**src/rtl/mixer_pkg.sv**
```systemverilog
// rtl/mixer_pkg.sv - shared types, constants and helpers for the stereo pan mixer
//   mix_state_t : mixer sequencer states
//   VOICE_W     : width of one voice word (active bit + sample)
//   SAMPLE_W    : signed sample width
//   sat16       : clip a wide signed value to the 16-bit sample range
//   clamp_pan   : limit a pan position to the full-scale gain

package mixer_pkg;

   typedef enum logic [1:0] {
      IDLE,
      ACCUM,
      OUT
   } mix_state_t;

   localparam int VOICE_W  = 17;
   localparam int SAMPLE_W = 16;

   function automatic logic signed [SAMPLE_W-1:0] sat16(input logic signed [63:0] v);
      if (v > 64'sd32767) begin
         return 16'sh7fff;
      end else if (v < -64'sd32768) begin
         return 16'sh8000;
      end else begin
         return v[SAMPLE_W-1:0];
      end
   endfunction

   function automatic int unsigned clamp_pan(input int unsigned p, input int unsigned g);
      return (p > g) ? g : p;
   endfunction

endpackage

```
**src/rtl/voice_pan_mac.sv**
```systemverilog
// rtl/voice_pan_mac.sv - per-voice pan gain and signed product generation
//   voice     : in  selected voice word, bit 16 = active, [15:0] = signed sample
//   pan       : in  pan position, 0 = hard left, 2^PAN_W = hard right, larger clamps
//   mono_mode : in  1 = both gains at full scale
//   prod_l    : out signed sample * left gain, zero for an inactive voice
//   prod_r    : out signed sample * right gain, zero for an inactive voice

module voice_pan_mac
   import mixer_pkg::*;
#(
   parameter int PAN_W  = 4,
   parameter int PROD_W = SAMPLE_W + PAN_W + 2
) (
   input  logic [VOICE_W-1:0]       voice,
   input  logic [PAN_W:0]           pan,
   input  logic                     mono_mode,
   output logic signed [PROD_W-1:0] prod_l,
   output logic signed [PROD_W-1:0] prod_r
);

   localparam int unsigned FULL = 1 << PAN_W;

   logic [PAN_W:0]           gain_l;
   logic [PAN_W:0]           gain_r;
   logic signed [PROD_W-1:0] sample_ext;
   logic signed [PROD_W-1:0] gain_l_ext;
   logic signed [PROD_W-1:0] gain_r_ext;

   always_comb begin
      gain_r = (PAN_W+1)'(clamp_pan(32'(pan), FULL));
      gain_l = (PAN_W+1)'(FULL) - gain_r;
      if (mono_mode) begin
         gain_l = (PAN_W+1)'(FULL);
         gain_r = (PAN_W+1)'(FULL);
      end

      // Gains are unsigned magnitudes; a zero guard bit keeps them positive
      // once they enter the signed multiply.
      sample_ext = PROD_W'(signed'(voice[SAMPLE_W-1:0]));
      gain_l_ext = PROD_W'({1'b0, gain_l});
      gain_r_ext = PROD_W'({1'b0, gain_r});

      prod_l = '0;
      prod_r = '0;
      if (voice[VOICE_W-1]) begin
         prod_l = sample_ext * gain_l_ext;
         prod_r = sample_ext * gain_r_ext;
      end
   end

endmodule

```
**src/rtl/stereo_pan_mixer.sv**
```systemverilog
// rtl/stereo_pan_mixer.sv - time-multiplexed N-voice stereo pan mixer
//   clk            : in  system clock
//   reset          : in  asynchronous active-high reset
//   new_sample_in  : in  strobe, capture voices and start a mix
//   note_data      : in  voice v at [17v+16:17v], bit 16 active, [15:0] signed sample
//   pan            : in  voice v pan at [(PAN_W+1)v +: PAN_W+1]
//   stereo_on      : in  1 = per-voice pan, 0 = mono
//   overrun_clr    : in  clear the overrun flag
//   sample_l       : out signed left sample, registered
//   sample_r       : out signed right sample, registered
//   new_sample_out : out one-cycle pulse when sample_l/sample_r update
//   busy           : out mix in progress
//   overrun        : out sticky, strobe arrived while a mix was in flight

module stereo_pan_mixer
   import mixer_pkg::*;
#(
   parameter int NUM_VOICES  = 3,
   parameter int PAN_W       = 4,
   parameter int HEADROOM_SH = 1
) (
   input  logic                            clk,
   input  logic                            reset,
   input  logic                            new_sample_in,
   input  logic [VOICE_W*NUM_VOICES-1:0]   note_data,
   input  logic [(PAN_W+1)*NUM_VOICES-1:0] pan,
   input  logic                            stereo_on,
   input  logic                            overrun_clr,
   output logic signed [SAMPLE_W-1:0]      sample_l,
   output logic signed [SAMPLE_W-1:0]      sample_r,
   output logic                            new_sample_out,
   output logic                            busy,
   output logic                            overrun
);

   localparam int PROD_W = SAMPLE_W + PAN_W + 2;
   localparam int ACC_W  = SAMPLE_W + PAN_W + 1 + $clog2(NUM_VOICES) + 1;
   localparam int IDX_W  = (NUM_VOICES > 1) ? $clog2(NUM_VOICES) : 1;
   localparam int SHIFT  = PAN_W + HEADROOM_SH;
   localparam logic [IDX_W-1:0] LAST_IDX = IDX_W'(NUM_VOICES - 1);

   mix_state_t                       state;
   logic [IDX_W-1:0]                 idx;
   logic [VOICE_W*NUM_VOICES-1:0]    note_sh;
   logic [(PAN_W+1)*NUM_VOICES-1:0]  pan_sh;
   logic                             stereo_sh;
   logic signed [ACC_W-1:0]          acc_l;
   logic signed [ACC_W-1:0]          acc_r;

   logic [VOICE_W-1:0]               cur_voice;
   logic [PAN_W:0]                   cur_pan;
   logic signed [PROD_W-1:0]         prod_l;
   logic signed [PROD_W-1:0]         prod_r;
   logic signed [SAMPLE_W-1:0]       sat_l;
   logic signed [SAMPLE_W-1:0]       sat_r;

   // Voice selection works from the shadow copy so mid-mix input changes
   // cannot leak into the running mix.
   always_comb begin
      cur_voice = note_sh[32'(idx)*VOICE_W +: VOICE_W];
      cur_pan   = pan_sh[32'(idx)*(PAN_W+1) +: PAN_W+1];
   end

   voice_pan_mac #(
      .PAN_W  (PAN_W),
      .PROD_W (PROD_W)
   ) u_mac (
      .voice     (cur_voice),
      .pan       (cur_pan),
      .mono_mode (~stereo_sh),
      .prod_l    (prod_l),
      .prod_r    (prod_r)
   );

   // Arithmetic shift floors toward minus infinity, matching the normalisation.
   always_comb begin
      sat_l = sat16(64'(acc_l >>> SHIFT));
      sat_r = sat16(64'(acc_r >>> SHIFT));
   end

   always_ff @(posedge clk or posedge reset) begin
      if (reset) begin
         state          <= IDLE;
         idx            <= '0;
         note_sh        <= '0;
         pan_sh         <= '0;
         stereo_sh      <= 1'b0;
         acc_l          <= '0;
         acc_r          <= '0;
         sample_l       <= '0;
         sample_r       <= '0;
         new_sample_out <= 1'b0;
         busy           <= 1'b0;
         overrun        <= 1'b0;
      end else begin
         new_sample_out <= 1'b0;

         // A strobe outside IDLE (ACCUM or OUT) is dropped; setting beats clearing.
         if (new_sample_in && (state != IDLE)) begin
            overrun <= 1'b1;
         end else if (overrun_clr) begin
            overrun <= 1'b0;
         end

         case (state)
            IDLE: begin
               if (new_sample_in) begin
                  note_sh   <= note_data;
                  pan_sh    <= pan;
                  stereo_sh <= stereo_on;
                  acc_l     <= '0;
                  acc_r     <= '0;
                  idx       <= '0;
                  busy      <= 1'b1;
                  state     <= ACCUM;
               end
            end
            ACCUM: begin
               acc_l <= acc_l + ACC_W'(prod_l);
               acc_r <= acc_r + ACC_W'(prod_r);
               if (idx == LAST_IDX) begin
                  state <= OUT;
               end else begin
                  idx <= idx + 1'b1;
               end
            end
            OUT: begin
               sample_l       <= sat_l;
               sample_r       <= sat_r;
               new_sample_out <= 1'b1;
               busy           <= 1'b0;
               state          <= IDLE;
            end
            default: begin
               state <= IDLE;
               busy  <= 1'b0;
            end
         endcase
      end
   end

endmodule
```
**config.mk**
```make
export PLATFORM = ihp-sg13g2
export DESIGN_NAME = stereo_pan_mixer
export DESIGN_NICKNAME = d
export VERILOG_FILES = /design/src/rtl/mixer_pkg.sv /design/src/rtl/voice_pan_mac.sv /design/src/rtl/stereo_pan_mixer.sv
export SDC_FILE = /design/constraint.sdc
export NUM_CORES = 1
export LEC_CHECK = 0
export ABC_AREA = 1
export BUFFER_PORTS_ARGS = -buffer_cell sg13g2_buf_2
export CELL_PAD_IN_SITES_DETAIL_PLACEMENT = 0
export CELL_PAD_IN_SITES_GLOBAL_PLACEMENT = 1
export CORE_ASPECT_RATIO = 0.75
export CORE_MARGIN = 20
export CORE_UTILIZATION = 45
export CTS_BUF_LIST = sg13g2_buf_4
export DETAILED_ROUTE_END_ITERATION = 7
export HOLD_SLACK_MARGIN = 0.15
export PLACE_DENSITY_LB_ADDON = 0.1
export SYNTH_ARGS = -nofsm -noshare
export SYNTH_HDL_FRONTEND = slang
export SYNTH_SLANG_ARGS = --single-unit
```
**constraint.sdc**
```tcl
create_clock -name clk -period 4.35 [get_ports clk]
set_input_delay 0 -clock clk [delete_from_list [all_inputs] [get_ports clk]]
set_output_delay 0 -clock clk [all_outputs]
set_load 0.02 [all_outputs]
```
==> results by group, run 1 <==
STA
  – Clock Skews: 0.02116 ns
  – Worst-Margin Slew: 0.5752 ns
  – Final worst slack: -0.004992 ns
  – Relative slew slack: 77.06%
  – Unrepaired setup endpoints after global routing: true
  – Hold Vio Cnt, Final: 0
  – Final Cycle Share: 100.1%
  – Max-slew violation count: 0
  – F_max: 229.6 MHz
  – Setup TNS: -0.004992 ns
  – WHS: between 0.2 and 0.3 ns
  – Min cycle time layout: 4.355 ns
  – # setup viols final: 1
  – Max-fanout violation count: 1

Floorplanning
  – Num rows: 52
  – I/O pin cnt: 106
  – Die ar.: 0.07324 mm²
  – Initial Util: 45.74%
  – Tapcell Cnt: 0
  – Die Height: 239.4 µm
  – Core footprint: between 0.05 and 0.06 mm²
  – Die width: 305.9 µm

Clocking
  – Worst-path clk slew: approximately 0.04 ns
  – Num CTS Buffers: 49
  – CTS Root Cell: buf_4
  – H-Tree Depth: 5
  – Clock sink total: 154
  – Clock tree buffer depth: 3
  – Clock Latency Late Sink: around 0.42 ns
  – CTS tree: done

Cells and area
  – Post-layout util: 57.26%
  – NumNets Final: 2552
  – Antenna diodes: 0
  – Share of layout cells above drive strength 1: 16.66%
  – Syn-to-layout area delta: 25.21%
  – Final non-filler cell total: 2485
  – Fill count: 3004

Worst hold path
  – Hold WC Path Type: reg2reg
  – Worst Hold Depth: 2
  – Hold-critical path endpoint: busy$_DFFE_PP0P_
  – Hold_sp: busy$_DFFE_PP0P_

Global routing
  – First-pass GRT wire length: 89810 µm
  – Largest net degree at the start of global routing: 17
  – Number of global-route vias before repair: 14052
  – Total gr overflow: 0
  – Global-route usage over all layers: 10.27%
  – Antenna violations before repair: 0

Place
  – RePlAce Congestion: 0.5044
  – # placed instances: 2203
  – Post-DP HPWL: roughly 44000 µm
  – IO buf count: around 110

Drt
  – DRC violations left: 0
  – Post-route ant nets: 0
  – DR pass1 iterations: 4
  – Final wirelength: slightly below 60000 µm
  – Wire length per cell: ~23 µm
  – Initial DRC Count: 600
  – Via/cell ratio: 5.563
  – Vias: 13825

Setup path
  – CP Capture Type: flop
  – CP peak stage delay: between 0.2 and 0.25 ns
  – Worst endpoint data arrival time: 4.64 ns
  – Setup crit start kind: flop
  – Reg2Reg Depth: 47
  – Setup CP Type: reg2reg
  – Critical path required time: roughly 4.6 ns
  – Worst path bufs/invs: 6
  – Critical path peak fanout: 7
  – Crit path max-delay cell type: dfrbpq_2
  – Capturing point of the worst reg2reg path: acc_l[23]$_DFFE_PP0P_
  – Critical Path Most Common Cell: nand2_2
  – Reg2Reg Launch Point: idx[1]$_DFFE_PP0P_
  – Crit path max-delay family: simple AND/OR/NAND/NOR gates
  – Reg2reg setup slack: -0.005 ns

Synthesis
  – Post-Syn Area: 0.02386 mm²
  – Most area-hungry cell type in the Yosys netlist: dfrbpq_1
  – Synth top area share: roughly a third
  – Sequential cell area fraction in the yosys report: a little under a third
  – Most used DFF post-synth: dfrbpq_1
  – Leading cell type by number of instances after synthesis: inv_1
  – Area contributors post-synth: dfrbpq_1 (32%), nand2_1 (7.6%), o21ai_1 (6.6%)
  – Synth cell count leaders: inv_1 (254), nand2_1 (249), nor2_1 (186)
  – Synth Net Count: 1988
  – Unique cell type count in the Yosys netlist: 35
  – Cells after Synth: 1917
  – YS warnings: 1
  – Seq cells post-synth: 154
  – Syn avg cell area: 12.45 µm²

Outcome
  – Status: finished with violations
  – Violated checks: max-fanout violations, negative setup slack

Flow run
  – Max Cap Viol: 0
[area by class of cell]
| class | count | area [µm²] | share of cell area [%] |
|---|---|---|---|
| clock buffer | 49 | 711.2 | 2.381 |
| clock inverter | 6 | 32.66 | 0.1093 |
| inverter | 269 | 1551 | 5.192 |
| multi-input combinational | 1391 | 13840 | 46.33 |
| sequential | 154 | 7548 | 25.26 |
| timing repair buffer | 616 | 6193 | 20.73 |
[cell families (layout without fill, tap and decap cells)]
family | after synthesis | count (layout) | share of synthesized area [%]
simple gates | 856 | 856 | 30.78
xor+xnor | 115 | 115 | 6.996
buf+inv | 372 | 940 | 11.24
flops | 154 | 154 | 31.62
compound gates | 351 | 351 | 14.12
mux | 69 | 69 | 5.247
[worst max path at each step]
| stage | start | end | slack (ns) | cells past startpoint |
|---|---|---|---|---|
| floorplan | idx[0]$_DFFE_PP0P_ | acc_l[23]$_DFFE_PP0P_ | 0.45 | 51 |
| CTS | idx[1]$_DFFE_PP0P_ | acc_r[23]$_DFFE_PP0P_ | 0.009 | 44 |
| global route | idx[1]$_DFFE_PP0P_ | acc_l[23]$_DFFE_PP0P_ | -0.39 | 47 |
| finish | idx[1]$_DFFE_PP0P_ | acc_l[23]$_DFFE_PP0P_ | -0.005 | 47 |
| global placement | idx[0]$_DFFE_PP0P_ | acc_r[23]$_DFFE_PP0P_ | -0.02 | 44 |
| detailed placement | idx[0]$_DFFE_PP0P_ | acc_r[23]$_DFFE_PP0P_ | -0.14 | 45 |
[state kept, by name (all words and copies together) (netlist names)]
register / count
acc_l: 24
acc_r: 24
busy: 1
idx: 2
new_sample_out: 1
note_sh: 51
overrun: 1
pan_sh: 15
sample_l: 16
sample_r: 16
state: 2
stereo_sh: 1
[per-stage QoR]
| step | setup slack [ns] | area, µm² |
|---|---|---|
| 2_1_floorplan | 0.4498 | 23860 |
| 3_3_place_gp | -0.02335 | 25790 |
| 3_5_place_dp | -0.1415 | 25790 |
| 4_1_cts | 0.009444 | 28870 |
| 5_1_grt | -0.3899 | 29880 |
| 6_report | -0.004992 | 29880 |
[what timing repair did]
item | 4_1_cts | 5_1_grt
setup buffers | 5 | 83
pin swaps | 2 | 75
gates cloned | 0 | 0
resized for setup | 2 | 91
endpoints found under the hold margin | 80 | 1
endpoints found under the setup margin | 9 | 16
hold buffers | 140 | 1
[layer usage]
layer	GRT usage [%]	up-vias	routed length, µm
Metal1	-	7390	-
Metal5	0.2991	-	399
Metal4	0.2562	22	1349
Metal3	17.52	238	26680
Metal2	23.57	6175	29570
[worst min-delay path, stage by stage, from the launching register on]
cell and delay [ns]:
dfrbpq_1 0.18, inv_1 0.04, o21ai_1 0.05
[cells in the final DEF, fill, tap and decap left out, types with 2 or more instances in the layout]
cell type and n:
buf_1 325, inv_1 253, nand2_1 218, o21ai_1 173, nor2_1 172, dfrbpq_1 152
nand3_1 147, dlygate4sd3_1 141, buf_2 132, nand2_2 115, a21oi_1 101, xnor2_1 71
mux2_1 69, buf_4 59, a22oi_1 57, nor2_2 45, xor2_1 44, nand2b_1 41
nor2b_1 35, nand3b_1 23, and2_1 14, inv_2 13, nor3_1 12, a21oi_2 11
nor2b_2 10, or2_1 8, a21o_1 8, buf_8 8, inv_4 7, nand2b_2 7
nand4_1 6, nor3_2 3, inv_8 2, dfrbpq_2 2
Power of run 1 is not shown: default switching activity piles up to over one toggle a cycle in this logic, so the estimate is an artifact.
==> inputs of run 2 (changes only) <==
CTS_BUF_LIST = not set   (was sg13g2_buf_4)
==> run 2 against run 1 <==
Against the previous run:
- the run still ends with max-fanout violations, negative setup slack unresolved
- sequential cell count is the same
- clock skew shrank 0.0096 ns
- worst setup slack lost 0.060 ns
- sequential share of layout area shrank 0.064 points
- utilization grew 0.15 points
- global-route usage shrank 0.22 points
- critical endpoint unchanged
- largest cell class unchanged
- highest routed layer unchanged
==> results by group, run 2 (synthesized netlist as in run 1, its figures left out) <==
STA
  – # setup viols final: 2
  – Setup TNS: -0.07705 ns
  – Final Cycle Share: 101.5%
  – Worst-Margin Slew: between 0.5 and 0.6 ns
  – Clock Skews: 0.01159 ns
  – Max-slew violation count: 0
  – Unrepaired setup endpoints after global routing: true
  – Final worst slack: -0.06544 ns
  – Max-fanout violation count: 1
  – Hold Vio Cnt, Final: 0
  – F_max: 226.5 MHz
  – Relative slew slack: about 77%
  – Min cycle time layout: about 4.4 ns

Global routing
  – First-pass GRT wire length: 88010 µm
  – Largest net degree at the start of global routing: 17
  – Total gr overflow: 0
  – Global-route usage over all layers: 10.05%
  – Antenna violations before repair: 0
  – Number of global-route vias before repair: 13816

Flow run
  – Max Cap Viol: 0

Cells and area
  – Max reg flops: 51
  – Largest Register: note_sh
  – Design Area, Final: roughly 0.03 mm²
  – Commonest non-fill, non-tap cell in the layout: buf_1
  – Syn-to-layout area delta: 25.52%
  – Share of layout cells above drive strength 1: 16.56%
  – Antenna diodes: 0
  – NumNets Final: ~2500
  – Fill count: 2991
  – Commonest cells after routing, fill and taps aside: buf_1 (322), inv_1 (254), nand2_1 (221)
  – Top Registers: note_sh x51, acc_l x24, acc_r x24

Setup path
  – Critical Path Most Common Cell: nand2_2
  – Setup crit start kind: flop
  – Critical path required time: 4.60 ns
  – Critical path peak fanout: 7
  – Crit path max-delay cell type: dfrbpq_2
  – Reg2Reg Depth: 47
  – CP peak stage delay: 0.23 ns
  – Crit path max-delay family: simple AND/OR/NAND/NOR gates
  – CP Capture Type: flop
  – Worst path bufs/invs: 6
  – Worst endpoint data arrival time: 4.67 ns
  – Reg2reg setup slack: -0.07 ns
  – Setup CP Type: reg2reg
  – Critical path depth: 47

Clocking
  – Clock Latency Late Sink: 0.38 ns
  – Num CTS Buffers: between 40 and 50
  – Clock tree buffer depth: 3
  – CTS Root Cell: buf_8
  – Clock sink total: 154
  – CTS tree: done
  – H-Tree Depth: 5
  – Worst-path clk slew: 0.03 ns

Drt
  – Final wirelength: 56890 µm
  – DRC violations left: 0
  – Initial DRC Count: 557
  – DR pass1 iterations: 4
  – Post-route ant nets: 0
  – Vias: 13523
  – Wire length per cell: 23.31 µm
  – Via/cell ratio: 5.542

Worst hold path
  – Hold WC Path Type: in2reg
  – Worst Hold Depth: 3

Floorplanning
  – Die Height: 239.4 µm
  – Tapcell Cnt: 0
  – Core footprint: 0.05217 mm²
  – Die width: 305.9 µm
  – I/O pin cnt: approximately 110
  – Initial Util: between 40% and 50%
  – Num rows: 52
  – Die ar.: roughly 0.073 mm²

Place
  – Placed cell area: 0.02579 mm²
  – RePlAce Congestion: 0.5044
  – Post-DP HPWL: 44140 µm
  – IO buf count: 105

Outcome
  – Violated checks: max-fanout violations, negative setup slack
  – Status: finished with violations
## run 2: cell types whose count changed in the layout (fill, tap and decap cells not counted), sizes merged
| cell | before | now |
|---|---|---|
| buf | 524 | 520 |
| dlygate4sd3 | 141 | 100 |
## run 2: layer usage
metal   up-vias  track usage, %  wire, µm
Metal2     5992           22.82     29090
Metal4       15          0.1281      1018
Metal1     7297               -         -
Metal5        -          0.2383       367
Metal3      219           17.50     26410
## run 2: cell type report
class                           instances  area [µm²]  area share, %
Multi-Input combinational cell       1391       13810          46.11
Clock inverter                          6       32.66         0.1090
Inverter                              269        1546          5.161
Sequential cell                       154        7548          25.20
Timing Repair Buffer                  571        5512          18.40
Clock buffer                           49        1504          5.022
## run 2: worst register-to-register path: cells and delay by family, from the launching register on
| kind | cells | stage delay (ns) |
|---|---|---|
| AO/OA/AOI/OAI | 2 | 0.10 |
| XOR/XNOR | 4 | 0.60 |
| buffers and inverters | 6 | 0.58 |
| flip-flops | 1 | 0.23 |
| AND/OR/NAND/NOR | 35 | 2.79 |
## run 2: final timing paths
kind / from / endpoint
max: idx[0]$_DFFE_PP0P_ / acc_l[23]$_DFFE_PP0P_
min: note_data[5] / note_sh[5]$_DFFE_PP0P_
max reg2reg: idx[0]$_DFFE_PP0P_ / acc_l[23]$_DFFE_PP0P_
min reg2reg: busy$_DFFE_PP0P_ / busy$_DFFE_PP0P_
max in group asynchronous: reset / busy$_DFFE_PP0P_
min in group asynchronous: reset / acc_r[10]$_DFFE_PP0P_
## run 2: repair_timing
| item | CTS | global route |
|---|---|---|
| pin swaps | 2 | 72 |
| endpoints found under the setup margin | 9 | 17 |
| hold endpoints to repair | 80 | 2 |
| gates resized for setup | 2 | 80 |
| setup buffers | 5 | 78 |
| hold buffers | 98 | 2 |
## run 2: per-stage QoR
| step | hold slack (ns) | instances | setup slack, ns | util (%) |
|---|---|---|---|---|
| after detailed placement | 0.1814 | 2203 | -0.1415 | 49.43 |
| after global placement | 0.1748 | 2203 | -0.02335 | 49.43 |
| final | 0.1826 | 2440 | -0.06544 | 57.41 |
| after global routing | 0.1527 | 2440 | -0.4316 | 57.41 |
| after CTS | 0.1518 | 2361 | 0.001020 | 55.54 |
| after floorplan | 0.1101 | 1917 | 0.4498 | - |
Power of run 2 is left out for the same reason.
==> inputs of run 3 (changes only) <==
--- a/config.mk
+++ b/config.mk
@@ -8,4 +8,5 @@
 export ABC_AREA = 1
 export BUFFER_PORTS_ARGS = -buffer_cell sg13g2_buf_2
+export CAP_MARGIN = 0
 export CELL_PAD_IN_SITES_DETAIL_PLACEMENT = 0
 export CELL_PAD_IN_SITES_GLOBAL_PLACEMENT = 1
==> constraint.sdc (replaced) <==
create_clock -name clk -period 4.35 [get_ports clk]
set_input_delay 0.6525 -clock clk [delete_from_list [all_inputs] [get_ports clk]]
set_output_delay 0.6525 -clock clk [all_outputs]
set_load 0.02 [all_outputs]
==> run 3 against run 2 <==
Against the previous run:
- the run still ends with max-fanout violations, negative setup slack unresolved
- utilization decreased by 3.0 points
- final area decreased by 5.2%
- hold slack better by 0.10 ns
- critical path type unchanged
==> results by group, run 3 (synthesized netlist as in run 1, its figures left out) <==
Drt
  – Initial DRC Count: 573
  – Final wirelength: 56090 µm
  – DR pass1 iterations: 4
  – Metal2 wire length: 27730 µm
  – Post-route ant nets: 0
  – DR WL Metal3: 26810 µm
  – DRC violations left: 0
  – Wire length per cell: 23.89 µm
  – Routed wl Metal4: between 1000 and 1500 µm
  – Vias: 13325
  – Via/cell ratio: 5.675

Floorplanning
  – Die ar.: 0.07324 mm²
  – Die width: 305.9 µm
  – Die Height: 239.4 µm
  – Core footprint: ~0.052 mm²
  – Tapcell Cnt: 0
  – I/O pin cnt: 106
  – Initial Util: 45.74%
  – Num rows: 52

Global routing
  – Global-route usage over all layers: 9.776%
  – Largest net degree at the start of global routing: 17
  – Antenna violations before repair: 0
  – Total gr overflow: 0
  – First-pass GRT wire length: ~85000 µm
  – Number of global-route vias before repair: 13209

Outcome
  – Violated checks: max-fanout violations, negative setup slack
  – Status: finished with violations

Cells and area
  – Share of layout cells above drive strength 1: 17.25%
  – Commonest non-fill, non-tap cell in the layout: buf_1
  – NumNets Final: 2415
  – Commonest cells after routing, fill and taps aside: buf_1 (331), inv_1 (260), nand2_1 (221)
  – Syn-to-layout area delta: 18.96%
  – Post-layout util: 54.41%
  – Largest Register: note_sh
  – Fill count: 3124
  – Antenna diodes: 0
  – Design Area, Final: about 0.028 mm²
  – Top Registers: note_sh x51, acc_l x24, acc_r x24
  – Max reg flops: 51

STA
  – Hold Vio Cnt, Final: 0
  – # setup viols final: 2
  – F_max: about 230 MHz
  – Min cycle time layout: 4.362 ns
  – Max-slew violation count: 0
  – Relative slew slack: 80.49%
  – Setup TNS: -0.01529 ns
  – Worst-Margin Slew: 0.4891 ns
  – Final Cycle Share: 100.3%
  – Max-fanout violation count: 1
  – Clock Skews: about 0.0085 ns
  – Unrepaired setup endpoints after global routing: true
  – Final worst slack: -0.01163 ns

Setup path
  – Critical path peak fanout: 6
  – Setup CP Type: reg2reg
  – Setup crit start kind: flop
  – Critical path required time: between 4 and 5 ns
  – Crit path max-delay family: simple AND/OR/NAND/NOR gates
  – Worst path bufs/invs: 10
  – Crit path max-delay cell type: dfrbpq_2
  – Critical Path Most Common Cell: nand2_2
  – CP peak stage delay: 0.24 ns
  – CP Capture Type: flop
  – Worst endpoint data arrival time: 4.62 ns

Clocking
  – Clock sink total: 154
  – H-Tree Depth: 5
  – Clock Latency Late Sink: 0.38 ns
  – CTS tree: done
  – Worst-path clk slew: 0.03 ns
  – Hold_buf cts: 0
  – Clock tree buffer depth: 3
  – Num CTS Buffers: 49
  – CTS Root Cell: buf_8

Place
  – Post-DP HPWL: 44490 µm
  – RePlAce Congestion: 0.4991
  – IO buf count: 105
  – Placed cell area: 0.02582 mm²

Flow run
  – Max Cap Viol: 0

Worst hold path
  – Hold WC Path Type: reg2reg
==> run 3: worst min-delay path, cell delays in order (launching register included) <==
cell and delay [ns]:
dfrbpq_1 0.17, nand2b_1 0.04, o21ai_1 0.04
==> run 3: path summary, 6_finish.rpt <==
path | from | end | slack (ns) | cells after the start
min in group asynchronous | reset | acc_r[12]$_DFFE_PP0P_ | 0.71 | 2
max in group asynchronous | reset | sample_l[11]$_DFFE_PP0P_ | 2.61 | 6
worst max register to register | idx[0]$_DFFE_PP0P_ | acc_l[23]$_DFFE_PP0P_ | -0.01 | 52
worst min register to register | overrun$_DFFE_PP0P_ | overrun$_DFFE_PP0P_ | 0.29 | 2
worst min-delay path | overrun$_DFFE_PP0P_ | overrun$_DFFE_PP0P_ | 0.29 | 2
worst max-delay path | idx[0]$_DFFE_PP0P_ | acc_l[23]$_DFFE_PP0P_ | -0.01 | 52
==> run 3: through the flow <==
stage	setup slack (ns)	hold WS, ns	cells
floorplan	0.4498	0.2691	1917
global placement	-0.03536	0.2776	2209
detailed placement	-0.1160	0.2806	2209
CTS	0.002587	0.2882	2274
global route	-0.3696	0.3116	2348
finish	-0.01163	0.2866	2348
==> run 3: metal layers <==
| metal | vias up | global-route usage, % | share of wire (%) |
|---|---|---|---|
| Metal5 | - | 0.06542 | 0.25 |
| Metal4 | 13 | 0.07568 | 2.5 |
| Metal3 | 247 | 17.61 | 48 |
| Metal2 | 5945 | 21.70 | 49 |
| Metal1 | 7120 | - | - |
==> run 3: area by class of cell <==
| cell class | count | area, µm² | share of cell area (%) |
|---|---|---|---|
| repair buffers | 479 | 3912 | 13.78 |
| clock inverters | 6 | 32.66 | 0.1151 |
| clock buffers | 49 | 1504 | 5.299 |
| flip-flops and latches | 154 | 7548 | 26.59 |
| multi-input cells | 1391 | 13850 | 48.81 |
| inverters | 269 | 1535 | 5.407 |
==> run 3: repair_timing <==
action,in CTS,in global routing
hold endpoints to repair,0,0
resized for setup,4,78
pin swaps,4,67
setup buffers,10,75
setup endpoints to repair,10,16
Power of run 3 is left out for the same reason.
